--- config.mk ---
export PLATFORM = asap7
export DESIGN_NAME = ball_renderer_flat
export DESIGN_NICKNAME = d
export VERILOG_FILES = /design/src/rtl/ball_renderer_if.sv /design/src/rtl/ball_renderer.sv /design/src/flat_wrapper.sv
export SDC_FILE = /design/constraint.sdc
export NUM_CORES = 1
export LEC_CHECK = 0
export BUFFER_PORTS_ARGS = -buffer_cell BUFx4_ASAP7_75t_R
export CAP_MARGIN = 20
export CORE_MARGIN = 1
export CORE_UTILIZATION = 45
export CORNER = BC
export DETAILED_ROUTE_END_ITERATION = 7
export PLACE_DENSITY_LB_ADDON = 0.15
export SYNTH_ARGS = -nofsm -noshare
export SYNTH_HDL_FRONTEND = slang
export SYNTH_SLANG_ARGS = --single-unit
--- constraint.sdc ---
# times in ps, capacitances in fF
create_clock -name i_clk -period 1420 [get_ports i_clk]
set_clock_uncertainty 20 [all_clocks]
set_input_delay 284 -clock i_clk [delete_from_list [all_inputs] [get_ports i_clk]]
set_output_delay 284 -clock i_clk [all_outputs]
set_load 5 [all_outputs]
--- src/rtl/ball_renderer_if.sv ---
// Position handshake between the kinematic integrator (master) and the ball renderer (slave).
interface ball_renderer_if;
   logic       pos_valid;
   logic       pos_ready;
   logic [9:0] pos_x;
   logic [9:0] pos_y;

   modport master (output pos_valid, output pos_x, output pos_y, input pos_ready);
   modport slave  (input pos_valid, input pos_x, input pos_y, output pos_ready);
endinterface

--- src/rtl/ball_renderer.sv ---
// Draws a filled circle into the VGA pixel stream; positions are double-buffered and
// committed on frame_start so the ball never tears mid-frame. Two-stage pixel pipeline.
module ball_renderer #(
   parameter int          H_ACTIVE = 640,
   parameter int          V_ACTIVE = 480,
   parameter int          RADIUS   = 8,
   parameter logic [11:0] BALL_RGB = 12'hF80,
   parameter logic [11:0] BG_RGB   = 12'h000
) (
   input  logic             i_clk,
   input  logic             i_rst_n,
   ball_renderer_if.slave   pos_if,
   input  logic             i_frame_start,
   input  logic             i_video_on,
   input  logic [9:0]       i_scan_x,
   input  logic [9:0]       i_scan_y,
   input  logic             i_hsync,
   input  logic             i_vsync,
   output logic [11:0]      o_rgb,
   output logic             o_hsync,
   output logic             o_vsync,
   output logic             o_stale,
   output logic [7:0]       o_frame_count
);

   localparam logic [20:0] R_SQ = 21'(RADIUS * RADIUS);

   logic [9:0]         r_px;
   logic [9:0]         r_py;
   logic               r_pend_full;
   logic [9:0]         r_ax;
   logic [9:0]         r_ay;
   logic               r_stale;
   logic [7:0]         r_frame_count;
   logic signed [10:0] r_dx;
   logic signed [10:0] r_dy;
   logic               r_von_d1;
   logic               r_hs_d1;
   logic               r_vs_d1;
   logic [11:0]        r_rgb;
   logic               r_hs_d2;
   logic               r_vs_d2;

   logic               w_xfer;
   logic [9:0]         w_adx;
   logic [9:0]         w_ady;
   logic [20:0]        w_d2;
   logic               w_hit;

   assign pos_if.pos_ready = !r_pend_full;
   assign w_xfer           = pos_if.pos_valid && !r_pend_full;

   // Pending/active position buffers, stale flag and frame counter.
   always_ff @(posedge i_clk or negedge i_rst_n) begin
      if (!i_rst_n) begin
         r_px          <= 10'd0;
         r_py          <= 10'd0;
         r_pend_full   <= 1'b0;
         r_ax          <= 10'(H_ACTIVE / 2);
         r_ay          <= 10'(V_ACTIVE / 2);
         r_stale       <= 1'b0;
         r_frame_count <= 8'd0;
      end else begin
         if (i_frame_start) begin
            r_frame_count <= r_frame_count + 8'd1;
            if (r_pend_full) begin
               r_ax        <= r_px;
               r_ay        <= r_py;
               r_pend_full <= 1'b0;
               r_stale     <= 1'b0;
            end else begin
               // A transfer arriving on the boundary itself waits for the next frame.
               r_stale <= 1'b1;
               if (w_xfer) begin
                  r_px        <= pos_if.pos_x;
                  r_py        <= pos_if.pos_y;
                  r_pend_full <= 1'b1;
               end else begin
                  r_pend_full <= r_pend_full;
               end
            end
         end else if (w_xfer) begin
            r_px        <= pos_if.pos_x;
            r_py        <= pos_if.pos_y;
            r_pend_full <= 1'b1;
         end else begin
            r_pend_full <= r_pend_full;
         end
      end
   end

   // Stage 1: signed offsets from the ball centre, sync/video delayed alongside.
   always_ff @(posedge i_clk or negedge i_rst_n) begin
      if (!i_rst_n) begin
         r_dx     <= 11'sd0;
         r_dy     <= 11'sd0;
         r_von_d1 <= 1'b0;
         r_hs_d1  <= 1'b1;
         r_vs_d1  <= 1'b1;
      end else begin
         r_dx     <= $signed({1'b0, i_scan_x}) - $signed({1'b0, r_ax});
         r_dy     <= $signed({1'b0, i_scan_y}) - $signed({1'b0, r_ay});
         r_von_d1 <= i_video_on;
         r_hs_d1  <= i_hsync;
         r_vs_d1  <= i_vsync;
      end
   end

   // Squaring magnitudes gives the same d2 as squaring the signed offsets.
   assign w_adx = r_dx[10] ? 10'(-r_dx) : r_dx[9:0];
   assign w_ady = r_dy[10] ? 10'(-r_dy) : r_dy[9:0];
   assign w_d2  = (21'(w_adx) * 21'(w_adx)) + (21'(w_ady) * 21'(w_ady));
   assign w_hit = (w_d2 <= R_SQ);

   // Stage 2: colour select and final sync alignment.
   always_ff @(posedge i_clk or negedge i_rst_n) begin
      if (!i_rst_n) begin
         r_rgb   <= 12'h000;
         r_hs_d2 <= 1'b1;
         r_vs_d2 <= 1'b1;
      end else begin
         if (!r_von_d1) begin
            r_rgb <= 12'h000;
         end else if (w_hit) begin
            r_rgb <= BALL_RGB;
         end else begin
            r_rgb <= BG_RGB;
         end
         r_hs_d2 <= r_hs_d1;
         r_vs_d2 <= r_vs_d1;
      end
   end

   assign o_rgb         = r_rgb;
   assign o_hsync       = r_hs_d2;
   assign o_vsync       = r_vs_d2;
   assign o_stale       = r_stale;
   assign o_frame_count = r_frame_count;

endmodule

--- src/flat_wrapper.sv ---
// flat-port wrapper written by rule: the top's interface ports become plain ports
module ball_renderer_flat 
#(
   parameter int          H_ACTIVE = 640,
   parameter int          V_ACTIVE = 480,
   parameter int          RADIUS   = 8,
   parameter logic [11:0] BALL_RGB = 12'hF80,
   parameter logic [11:0] BG_RGB   = 12'h000
)
  (i_clk, i_rst_n, i_frame_start, i_video_on, i_scan_x, i_scan_y, i_hsync, i_vsync, o_rgb, o_hsync, o_vsync, o_stale, o_frame_count, pos_if_pos_valid, pos_if_pos_x, pos_if_pos_y, pos_if_pos_ready);
  ball_renderer_if pos_if_i ();
  input  logic i_clk;
  input  logic i_rst_n;
  input  logic i_frame_start;
  input  logic i_video_on;
  input  logic [9:0] i_scan_x;
  input  logic [9:0] i_scan_y;
  input  logic i_hsync;
  input  logic i_vsync;
  output logic [11:0] o_rgb;
  output logic o_hsync;
  output logic o_vsync;
  output logic o_stale;
  output logic [7:0] o_frame_count;
  input wire logic [$bits(pos_if_i.pos_valid)-1:0] pos_if_pos_valid;
  input wire logic [$bits(pos_if_i.pos_x)-1:0] pos_if_pos_x;
  input wire logic [$bits(pos_if_i.pos_y)-1:0] pos_if_pos_y;
  output wire logic [$bits(pos_if_i.pos_ready)-1:0] pos_if_pos_ready;
  assign pos_if_i.pos_valid = pos_if_pos_valid;
  assign pos_if_i.pos_x = pos_if_pos_x;
  assign pos_if_i.pos_y = pos_if_pos_y;
  assign pos_if_pos_ready = pos_if_i.pos_ready;
  ball_renderer #(.H_ACTIVE(H_ACTIVE), .V_ACTIVE(V_ACTIVE), .RADIUS(RADIUS), .BALL_RGB(BALL_RGB), .BG_RGB(BG_RGB)) u_core (.i_clk(i_clk), .i_rst_n(i_rst_n), .pos_if(pos_if_i), .i_frame_start(i_frame_start), .i_video_on(i_video_on), .i_scan_x(i_scan_x), .i_scan_y(i_scan_y), .i_hsync(i_hsync), .i_vsync(i_vsync), .o_rgb(o_rgb), .o_hsync(o_hsync), .o_vsync(o_vsync), .o_stale(o_stale), .o_frame_count(o_frame_count));
endmodule
Yosys cells after proc, flatten, opt, wreduce, memory -nomap -nowiden
Index checks and enable logic that the tools add are counted.
- output and inout port bits: 24
- flip-flop bits (word level): 89
- input port bits: 47
- equal/unequal tests: 1
- order comparisons: 1
- reductions and logical operators: 4
- $mul: 2
- add/subtract/negate cells: 6
- multiplexer cells: 15
- operators by type and width (cell ; number):
    $mux 10 ; 8
    $mul 10x10->20 ; 2
    $mux 12 ; 2
    $sub 10x10->11 ; 2
    $add 20x20->21 ; 1
    $le 21x7->1 const B ; 1
    $neg 10->10 ; 2
    $add 8x1->8 const B ; 1
    $mux 1 ; 5
    $ne 2x2->1 const B ; 1
    $reduce_and 2->1 ; 1
    $reduce_bool 2->1 ; 1
    $logic_and 1x1->1 ; 1
    $logic_not 1->1 ; 1

Depth between registers and ports, before layout
Gate-level depths: netlist (run 1).
- depth after elaboration: 7
- mapped depth: 32
- depth with buffers taken out: 30

Worst setup path before layout (run 1)
No wires, ideal clock.
- kind: register -> register
- start point: register u_core.r_dx[2]
- end point: register u_core.r_rgb[10], in the netlist u_core.o_rgb[10]
- slack: 571.4 ps
- period minus slack after synthesis: 848.6 ps
- arrival: 813.7 ps
- required time: 1385.1 ps
- library setup time: 14.9 ps
- cell stages (with the launch flop): 30
- cell sequence: DFFASRHQNx1 -> BUFx2 -> AND4x1 -> OA211x2 -> AO21x1 -> XOR2x2 -> BUFx2 -> AND2x2 -> FAx1 -> INVx1 -> FAx1 -> XNOR2x2 -> XNOR2x2 -> FAx1 -> INVx1 -> FAx1 -> INVx1 -> FAx1 -> INVx1 -> FAx1 -> FAx1 -> INVx1 -> OR4x1 -> OA211x2 -> AO221x1 -> OA21x2 -> OR5x1 -> AND5x1 -> XOR2x2 -> AND5x2
- longest elaborated chain between the ends: 7
- ends and longest elaborated chain (what ; RTL line ; text):
    from (decl) ; ball_renderer.sv:35 ; logic signed [10:0] r_dx;
    from (signal assigned) ; ball_renderer.sv:101 ; r_dx <= $signed({1'b0, i_scan_x}) - $signed({1'b0, r_ax});
    $neg 10->10 ; ball_renderer.sv:110 ; assign w_adx = r_dx[10] ? 10'(-r_dx) : r_dx[9:0];
    $mux 10 * ; ball_renderer.sv:110 ;
    $mul 10x10->20 * ; ball_renderer.sv:112 ; assign w_d2 = (21'(w_adx) * 21'(w_adx)) + (21'(w_ady) * 21'(w_ady));
    $add 20x20->21 * ; ball_renderer.sv:112 ;
    $le 21x7->1 * ; ball_renderer.sv:113 ; assign w_hit = (w_d2 <= R_SQ);
    $mux 12 * ; ball_renderer.sv:124 ; end else if (w_hit) begin
    $mux 12 * ; ball_renderer.sv:122 ; if (!r_von_d1) begin
    to (signal assigned) ; ball_renderer.sv:123 ; r_rgb <= 12'h000;
    to (signal assigned) ; ball_renderer.sv:125 ; r_rgb <= BALL_RGB;
    to (signal assigned) ; ball_renderer.sv:127 ; r_rgb <= BG_RGB;
    to (decl) ; ball_renderer.sv:40 ; logic [11:0] r_rgb;
Every way passes the cells marked *; elsewhere a longest branch is shown, timed or not.
A chain may end at the register's enable or synchronous reset.

Final worst setup path (run 1)
- start point: register u_core.r_dx[0]
- end point: register u_core.r_rgb[10], in the netlist u_core.o_rgb[10]
Same word-level chain as after synthesis.

==> flow_summary.ini, run 1 <==
[cts]
cts_max_path_buffers = 2
cts_tree = built
hold_buffers = 0
insertion_delay_ps = 51
htreeDepth = 3
cts_setup_buffers = 0
clk_pin_slew_ps = 22
cts_sinks = 78
post_cts_resized = 0
cts_made_buffers = 9
cts_root_buf = BUFx4

[floorplan]
die_h_um = 19.06
floorplan.initialDensity_pct = 45.98
dieArea_um2 = 363.1
core_area_um2 = 284.7
fp.dieW_um = 19.06
rows = 62
ioPinCount = 71

[yosys]
avgSynthCellArea_um2 = 0.1278
synth_compound_gate_area_share_pct = 11.11
synth_area_um2 = 130.9
synth-simple-area-share_pct = 17.99
syn_inst = 1024
ys.flop_type = DFFASRHQNx1
synthAdderAreaFrac_pct = 21.32
yosysUniqueCellTypes = 41
ys_ff_latch = 78
synth_comb_area_leader = adder cells
async_flop_share_pct = 100.0
yosysSeqAreaShare_pct = 22.59
synth_xor_area_share_pct = 17.20
ys_warn_count = 1

[sta]
rsz0062_at_grt = false
timing.fmax_mhz = 1091
hold_violations = 0
max_slew_margin_pct = 37.06
setup_viol = 0
maxSlewViolCount = 0
worst_slew_pin_slew_ps = 201.4
layout_setup_ws_ps = 503.6
period_needed_ps = 916.4
layout_worst_path_cycle_share_pct = 64.54
tns_ps = 0

[final_layout]
nets = 1291
final_cells = 1262
regArea_um2 = 29.57
area_growth_pct = 8.865
num-fill-cells = 1574
antenna_cells = 0
drive_above_1_share_pct = 33.74
multi_input_area_um2 = 88.52

[run]
cap_violations = 0

[drt]
dr.pass1.iters = 4
drc = 0
drtIter0Drc = 204
wirelength_mm = 2.294
ant_nets = 0
vias = 8011
dr_wl_m4_um = 143
wl_m3_mm = 1.217
wl_m2_um = 892
via_per_inst = 6.348
wl_per_cell_um = 1.818
highest_layer = M5

[worst_hold_path]
hold_end = u_core.o_vsync$_DFF_PN1_
hold_start = u_core.r_vs_d1$_DFF_PN1_
hold_class = reg2reg
whs_path_depth = 1

[critical_path]
reg2reg_to = u_core.o_rgb[10]$_DFF_PN0_
arrival_ps = 934
worstPathRequired_ps = 1438
cp_slowest_cell = DFFASRHQNx1
path_class = reg2reg
critical_path.max_stage_delay_ps = 79
r2r_start = u_core.r_dx[0]$_DFF_PN0_
r2r_slack_ps = 504
cp_common_cell = FAx1
crit_fanout = 15
worstRegToRegCells = 28
end_kind = flop
startpoint_type = flop

[place]
dp.final_hpwl_mm = 1.940
post-place-ws_ps = 510.3
dp.cells = 1246
io_buffers = 63
place_congestion = 0.5745

[grt]
grt_pass1_vias = 7651
grtUsageTotal_pct = 7.987
grt_max_degree = 79
grt.overflow.total = 0
grt_pass1_wl_mm = 3.747

[outcome]
run_status = finished, final reports clean
==> state kept, by name (all words and copies together) (netlist names), 8 cells and up <==
register	cells
u_core.r_ax	10
u_core.r_py	10
u_core.r_dx	11
u_core.o_frame_count	8
u_core.r_px	10
u_core.r_dy	11
u_core.r_ay	10
==> through the flow <==
stage | hold slack (ps) | cell area [µm²] | util, %
3_3_place_gp | 11.02 | 140.9 | 49.50
5_1_grt | 9.143 | 142.5 | 50.05
4_1_cts | 8.125 | 142.5 | 50.05
6_report | 8.027 | 142.5 | 50.05
2_1_floorplan | 10.83 | 134.5 | -
3_5_place_dp | 11.12 | 140.9 | 49.50
==> cells by family (layout without fill, tap and decap cells) <==
kind of cell    after synthesis  after routing
flops                        78             78
other cells                   2             85
fa+ha+maj                   151            151
xor+xnor                    140            140
compound gates              137            137
simple gates                260            260
buf+inv                     256            287
==> worst max-delay path by stage <==
stage,cells after the start,to,start,slack [ps]
after global routing,27,u_core.o_rgb[10]$_DFF_PN0_,u_core.r_dx[0]$_DFF_PN0_,480
final,28,u_core.o_rgb[10]$_DFF_PN0_,u_core.r_dx[0]$_DFF_PN0_,504
after global placement,27,u_core.o_rgb[10]$_DFF_PN0_,u_core.r_dx[0]$_DFF_PN0_,522
after detailed placement,28,u_core.o_rgb[10]$_DFF_PN0_,u_core.r_dx[0]$_DFF_PN0_,510
after floorplan,29,u_core.o_rgb[10]$_DFF_PN0_,u_core.r_dx[2]$_DFF_PN0_,571
after CTS,28,u_core.o_rgb[10]$_DFF_PN0_,u_core.r_dx[0]$_DFF_PN0_,508
==> layer usage <==
layer	vias to the layer above	global-route usage (%)
M1	3029	-
M2	4635	18.29
M3	307	17.17
M4	40	1.898
M5	0	1.375
M6	0	0
M7	-	0
==> placed cells by master (no fill, tap or decap), drive strengths merged, types with 10 or more instances in the layout <==
master / Yosys / routed
AND2: 88 / 88
AND3: 40 / 40
AO21: 62 / 62
AOI21: 25 / 25
BUF: 48 / 72
DFFASRHQN: 78 / 78
FA: 111 / 111
INV: 208 / 215
MAJ: 40 / 40
NAND2: 38 / 38
NOR2: 47 / 47
OA21: 14 / 14
OAI21: 10 / 10
OR2: 11 / 11
OR3: 21 / 21
TIEHI: 1 / 78
XNOR2: 103 / 103
XOR2: 37 / 37
==> cell type report <==
| type | instances | share of cell area, % |
|---|---|---|
| Clock buffer | 9 | 0.6445 |
| Tap cell | 124 | 2.537 |
| Inverter | 208 | 6.384 |
| Sequential cell | 78 | 20.75 |
| Multi-Input combinational cell | 688 | 62.11 |
| Tie cell | 85 | 2.609 |
| Timing Repair Buffer | 63 | 4.512 |
| Clock inverter | 7 | 0.4604 |
==> cell usage after synthesis, types with 3 or more instances <==
cell type | instances | share of area [%]
OA211x2 | 8 | 0.71
OR3x1 | 18 | 1.2
MAJx2 | 40 | 4.0
AO221x1 | 3 | 0.33
AND2x2 | 86 | 5.7
DFFASRHQNx1 | 78 | 23
OR5x1 | 3 | 0.27
NOR2x1 | 47 | 3.1
OR4x1 | 5 | 0.39
XOR2x2 | 37 | 4.5
AND3x1 | 40 | 2.7
OAI21x1 | 10 | 0.89
BUFx2 | 42 | 2.3
XNOR2x1 | 4 | 0.53
AOI21x1 | 25 | 2.2
AO32x1 | 3 | 0.27
XNOR2x2 | 99 | 12
INVx1 | 208 | 6.9
AND4x1 | 4 | 0.31
OR2x2 | 9 | 0.60
BUFx3 | 5 | 0.33
FAx1 | 111 | 17
AO22x1 | 4 | 0.40
AO21x1 | 62 | 4.1
OA21x2 | 14 | 1.1
NAND2x1 | 38 | 2.5
==> worst max-delay path: cells and delay by family (launching register included) <==
kind,cells,cell delay (ps)
adders and majority gates,8,326
xor gates and xnor gates,4,123
and+or+nand+nor,7,178
buffers and inverters,5,78
AOI/OAI and AO/OA,4,95
DFF,1,79
Power of run 1 is left out: the tool's default activity adds up to more than one toggle a clock period on the data nets, which glitch-free logic cannot reach.
==> run 2: changes to the inputs <==
- ABC_AREA: not set -> 1
- clock period: 1420 -> 880 ps (I/O delays scaled with it)
==> run 2 against run 1 <==
  * Die area up 3.2%
  * Worst hold slack better by 3.3 ps
  * Sequential share of layout area down 0.94 points
  * Area after synthesis up 3.6%
  * Register-to-register slack worse by 460 ps
  * Final cell count up 7.8%
  * Core utilization up 0.74 points
  * Worst setup slack worse by 460 ps
  * Synthesized cell count up 6.9%
  * Via count up 3.0%
  * Flip-flop and latch count unchanged
  * Global-route usage up 0.20 points
  * Critical path type unchanged
==> flow_summary.ini, run 2 <==
[sta]
hold_violations = 0
setup_viol = 0
tns_ps = 0
layout_worst_path_cycle_share_pct = 94.64
worst_slew_pin_slew_ps = 218.2
maxSlewViolCount = 0
timing.fmax_mhz = 1201
rsz0062_at_grt = false
period_needed_ps = 832.8
max_slew_margin_pct = 31.83

[place]
place_congestion = 0.5737
io_buffers = 63
dp.cells = 1344
dp.final_hpwl_mm = 2.042

[final_layout]
nets = 1388
area_growth_pct = 10.13
final_cells = 1361
num-fill-cells = 1657
reg.largest.list = u_core.r_dx: 11 flops, u_core.r_dy: 11 flops
fin_util_pct = 50.79
antenna_cells = 0
regArea_um2 = 29.57
drive_above_1_share_pct = 25.75
final_cell_mix = INVx1 (258), NOR2x1 (120), FAx1 (111)
final_common_cell = INVx1
multi_input_area_um2 = 91.94

[yosys]
synth_area_um2 = 135.6
avgSynthCellArea_um2 = 0.1238
yosysSeqAreaShare_pct = 21.81
yosys.area.top_type = DFFASRHQNx1
ys_ff_latch = 78
ys_warn_count = 1
yosysUniqueCellTypes = 40
synth_common_cells = INVx1 (258), NOR2x1 (120), FAx1 (111)
async_flop_share_pct = 100.0
synth_top_area_share_pct = 21.81
syn_inst = 1095
ys_top_cells_by_area = DFFASRHQNx1 (22%), FAx1 (17%), XOR2x2 (11%)
yosysMostFrequentCell = INVx1
ys.flop_type = DFFASRHQNx1

[cts]
htreeDepth = 3
cts_setup_buffers = 0
hold_buffers = 0
cts_max_path_buffers = 2
clk_pin_slew_ps = 21
insertion_delay_ps = 52
cts_tree = built
cts_root_buf = BUFx4
cts_sinks = 78
post_cts_resized = 0
cts_made_buffers = 9

[drt]
wirelength_mm = 2.299
dr_wl_m4_um = 145
via_per_inst = 6.063
ant_nets = 0
dr.pass1.iters = 3
wl_m3_mm = 1.229
drc = 0
wl_m2_um = 873
wl_per_cell_um = 1.689
vias = 8252
drtIter0Drc = 217

[critical_path]
cp_common_cell = FAx1
arrival_ps = 859
worstPathRequired_ps = 906
critical_path.max_stage_delay_ps = 65
cp_slowest_cell = FAx1
startpoint_type = flop
path_class = reg2reg
end_kind = flop
crit_fanout = 12

[grt]
use_m2_pct = 18.40
grt_pass1_wl_mm = 3.914
grt_pass1_vias = 8157
grtUsageTotal_pct = 8.190
use_m3_pct = 17.65
grt.overflow.total = 0
grt_max_degree = 79
grt-busiest-layer = M2
grtUsagem4_pct = 1.750

[outcome]
run_status = finished, final reports clean

[floorplan]
floorplan.initialDensity_pct = 46.12
core_area_um2 = 293.9
dieArea_um2 = 374.7
ioPinCount = 71
fp.dieW_um = 19.36
rows = 63
die_h_um = 19.36

[worst_hold_path]
hold_class = reg2reg

[run]
cap_violations = 0
==> run 2: final timing paths <==
kind                                           startpoint                    endpoint  slack (ps)  depth (start not counted)
worst min-delay path             u_core.r_vs_d1$_DFF_PN1_    u_core.o_vsync$_DFF_PN1_          11                          1
min in group asynchronous                         i_rst_n  u_core.r_py[7]$_DFFE_PN0P_         117                          1
worst max-delay path            u_core.r_dx[10]$_DFF_PN0_  u_core.o_rgb[10]$_DFF_PN0_          47                         35
worst min register to register   u_core.r_vs_d1$_DFF_PN1_    u_core.o_vsync$_DFF_PN1_          11                          1
worst max register to register  u_core.r_dx[10]$_DFF_PN0_  u_core.o_rgb[10]$_DFF_PN0_          47                         35
max in group asynchronous                         i_rst_n    u_core.o_vsync$_DFF_PN1_         624                          1
==> run 2: metal layers <==
metal	share of wire [%]	vias up
M7	0	-
M6	0	0
M5	2.2	0
M4	6.3	43
M3	53	294
M2	38	4711
M1	-	3204
==> run 2: critical path: cells and delay by family, from the launching register on <==
| kind | cells | cell delay, ps |
|---|---|---|
| fa+ha+maj | 8 | 333 |
| compound gates | 7 | 118 |
| flops | 1 | 52 |
| xor+xnor | 1 | 44 |
| simple gates | 14 | 187 |
| buf+inv | 5 | 67 |
==> run 2: logic make-up after synthesis <==
group | Yosys count | share of synthesized area, %
simple gates | 294 | 20.35
buf+inv | 292 | 10.30
compound gates | 175 | 14.08
xor+xnor | 130 | 15.42
fa+ha+maj | 124 | 17.97
flops | 78 | 21.81
other cells | 2 | 0.06453
==> run 2: area by class of cell <==
cell class,instances,area share [%]
Clock buffer,10,0.6641
Clock inverter,6,0.5078
Inverter,264,7.832
Multi-Input combinational cell,723,61.58
Sequential cell,78,19.80
Tap cell,126,2.461
Tie cell,85,2.490
Timing Repair Buffer,69,4.658
==> run 2: per-stage QoR <==
step                area, µm²  worst slack [ps]  hold WS, ps
global route            149.3             6.996        13.10
CTS                     149.2             21.29        11.31
detailed placement      147.5             25.80        11.33
floorplan               139.2             64.45        10.83
finish                  149.3             47.18        11.28
global placement        147.5             36.19        10.90
Power of run 2 is left out for the same reason.
==> run 3: changes to the inputs <==
- GPL_TIMING_DRIVEN: not set -> 0
==> run 3 against run 2 <==
  * Non-clock buffer count up 36
  * Critical path depth down 3
  * Global-route usage down 0.35 points
==> flow_summary.ini, run 3 (synthesis gave the netlist of run 2 again) <==
[grt]
grt.overflow.total = 0
grt_pass1_wl_mm = 3.793
grtUsageTotal_pct = 7.837
grt_pass1_vias = 8139
grt_max_degree = 79

[cts]
clk_pin_slew_ps = 18
cts_root_buf = BUFx4
insertion_delay_ps = 48
htreeDepth = 3
cts_tree = built
cts_sinks = 78
cts_made_buffers = 9
cts_max_path_buffers = 2
hold_buffers = 0

[critical_path]
crit_fanout = 10
arrival_ps = 860
path_class = reg2reg
r2r_slack_ps = 40
end_kind = flop
reg2reg_to = u_core.o_rgb[10]$_DFF_PN0_
critical_path.max_stage_delay_ps = 83
worstRegToRegCells = 32
worstSetupStartpoint = u_core.r_dy[0]$_DFF_PN0_
r2r_start = u_core.r_dy[0]$_DFF_PN0_
path_buf_inv = 7
cp-endpoint = u_core.o_rgb[10]$_DFF_PN0_
cp_top_family = adder cells
startpoint_type = flop
cp_common_cell = FAx1
worstPathRequired_ps = 900
cp_slowest_cell = FAx1
path_depth = 32

[sta]
rsz0062_at_grt = false
worst_slew_pin_slew_ps = 190.6
tns_ps = 0
max_slew_margin_pct = 40.44
setup_viol = 0
timing.fmax_mhz = 1191
period_needed_ps = 839.7
hold_violations = 0
maxSlewViolCount = 0
layout_worst_path_cycle_share_pct = 95.42

[floorplan]
core_area_um2 = 293.9
rows = 63
ioPinCount = 71
floorplan.initialDensity_pct = 46.12
die_h_um = 19.36
dieArea_um2 = 374.7
fp.dieW_um = 19.36

[final_layout]
drive_above_1_share_pct = 28.01
final_cells = 1397
antenna_cells = 0
nets = 1424
final_common_cell = INVx1
area_growth_pct = 12.36
reg.largest.list = u_core.r_dx: 11 flops, u_core.r_dy: 11 flops
final_cell_mix = INVx1 (257), NOR2x1 (119), FAx1 (111)

[drt]
wl_per_cell_um = 1.602
dr.pass1.iters = 4
wirelength_mm = 2.238
vias = 8372
ant_nets = 0
via_per_inst = 5.993
drc = 0
drtIter0Drc = 210

[place]
place_congestion = 0.5685
dp.final_hpwl_mm = 2.006
dp.cells = 1367
io_buffers = 63

[worst_hold_path]
hold_class = reg2reg

[outcome]
run_status = finished, final reports clean

[run]
cap_violations = 0
[run 3: cell types whose count changed in the layout (fill, tap and decap cells not counted), sizes merged]
cell,delta
CKINVDC,-1
BUF,+40
INV,-3
[run 3: worst min path at each step]
stage / from / end / slack, ps / depth (start not counted)
after floorplan: u_core.r_hs_d1$_DFF_PN1_ / u_core.o_hsync$_DFF_PN1_ / 11 / 1
after detailed placement: u_core.r_vs_d1$_DFF_PN1_ / u_core.o_vsync$_DFF_PN1_ / 12 / 1
final: u_core.r_hs_d1$_DFF_PN1_ / u_core.o_hsync$_DFF_PN1_ / 11 / 1
after global routing: u_core.r_hs_d1$_DFF_PN1_ / u_core.o_hsync$_DFF_PN1_ / 12 / 1
after CTS: u_core.r_vs_d1$_DFF_PN1_ / u_core.o_vsync$_DFF_PN1_ / 12 / 1
after global placement: u_core.r_hs_d1$_DFF_PN1_ / u_core.o_hsync$_DFF_PN1_ / 11 / 1
[run 3: routing by layer]
| metal | routed length (µm) | track usage (%) |
|---|---|---|
| M2 | 806 | 17.10 |
| M6 | 0 | 0 |
| M5 | 48 | 1.652 |
| M3 | 1254 | 17.65 |
| M4 | 130 | 1.400 |
| M7 | 0 | 0 |
[run 3: repair_timing]
action / in CTS / in global routing
setup buffers: 2 / 12
resized for setup: 0 / 2
pin swaps: 1 / 8
setup endpoints to repair: 1 / 1
cloned: 0 / 0
[run 3: cell type report]
type,instances,area [µm²]
clock buffer,14,1.545
multi-input combinational,723,92.00
clock inverter,2,0.1750
sequential,78,29.57
tie,85,3.718
buffer,28,2.274
fill,1651,141.6
timing repair buffer,77,7.655
tap,126,3.674
inverter,264,11.71
[run 3: through the flow]
stage / util [%] / instance area, µm² / setup WS, ps / hold WS, ps
5_1_grt: 51.82 / 152.3 / 1.082 / 12.47
6_report: 51.82 / 152.3 / 40.28 / 11.35
3_5_place_dp: 50.79 / 149.3 / 1.101 / 11.51
4_1_cts: 51.44 / 151.2 / 11.73 / 11.66
2_1_floorplan: - / 139.2 / 64.45 / 10.83
3_3_place_gp: 50.79 / 149.3 / 9.636 / 11.06
Power of run 3 is left out for the same reason.
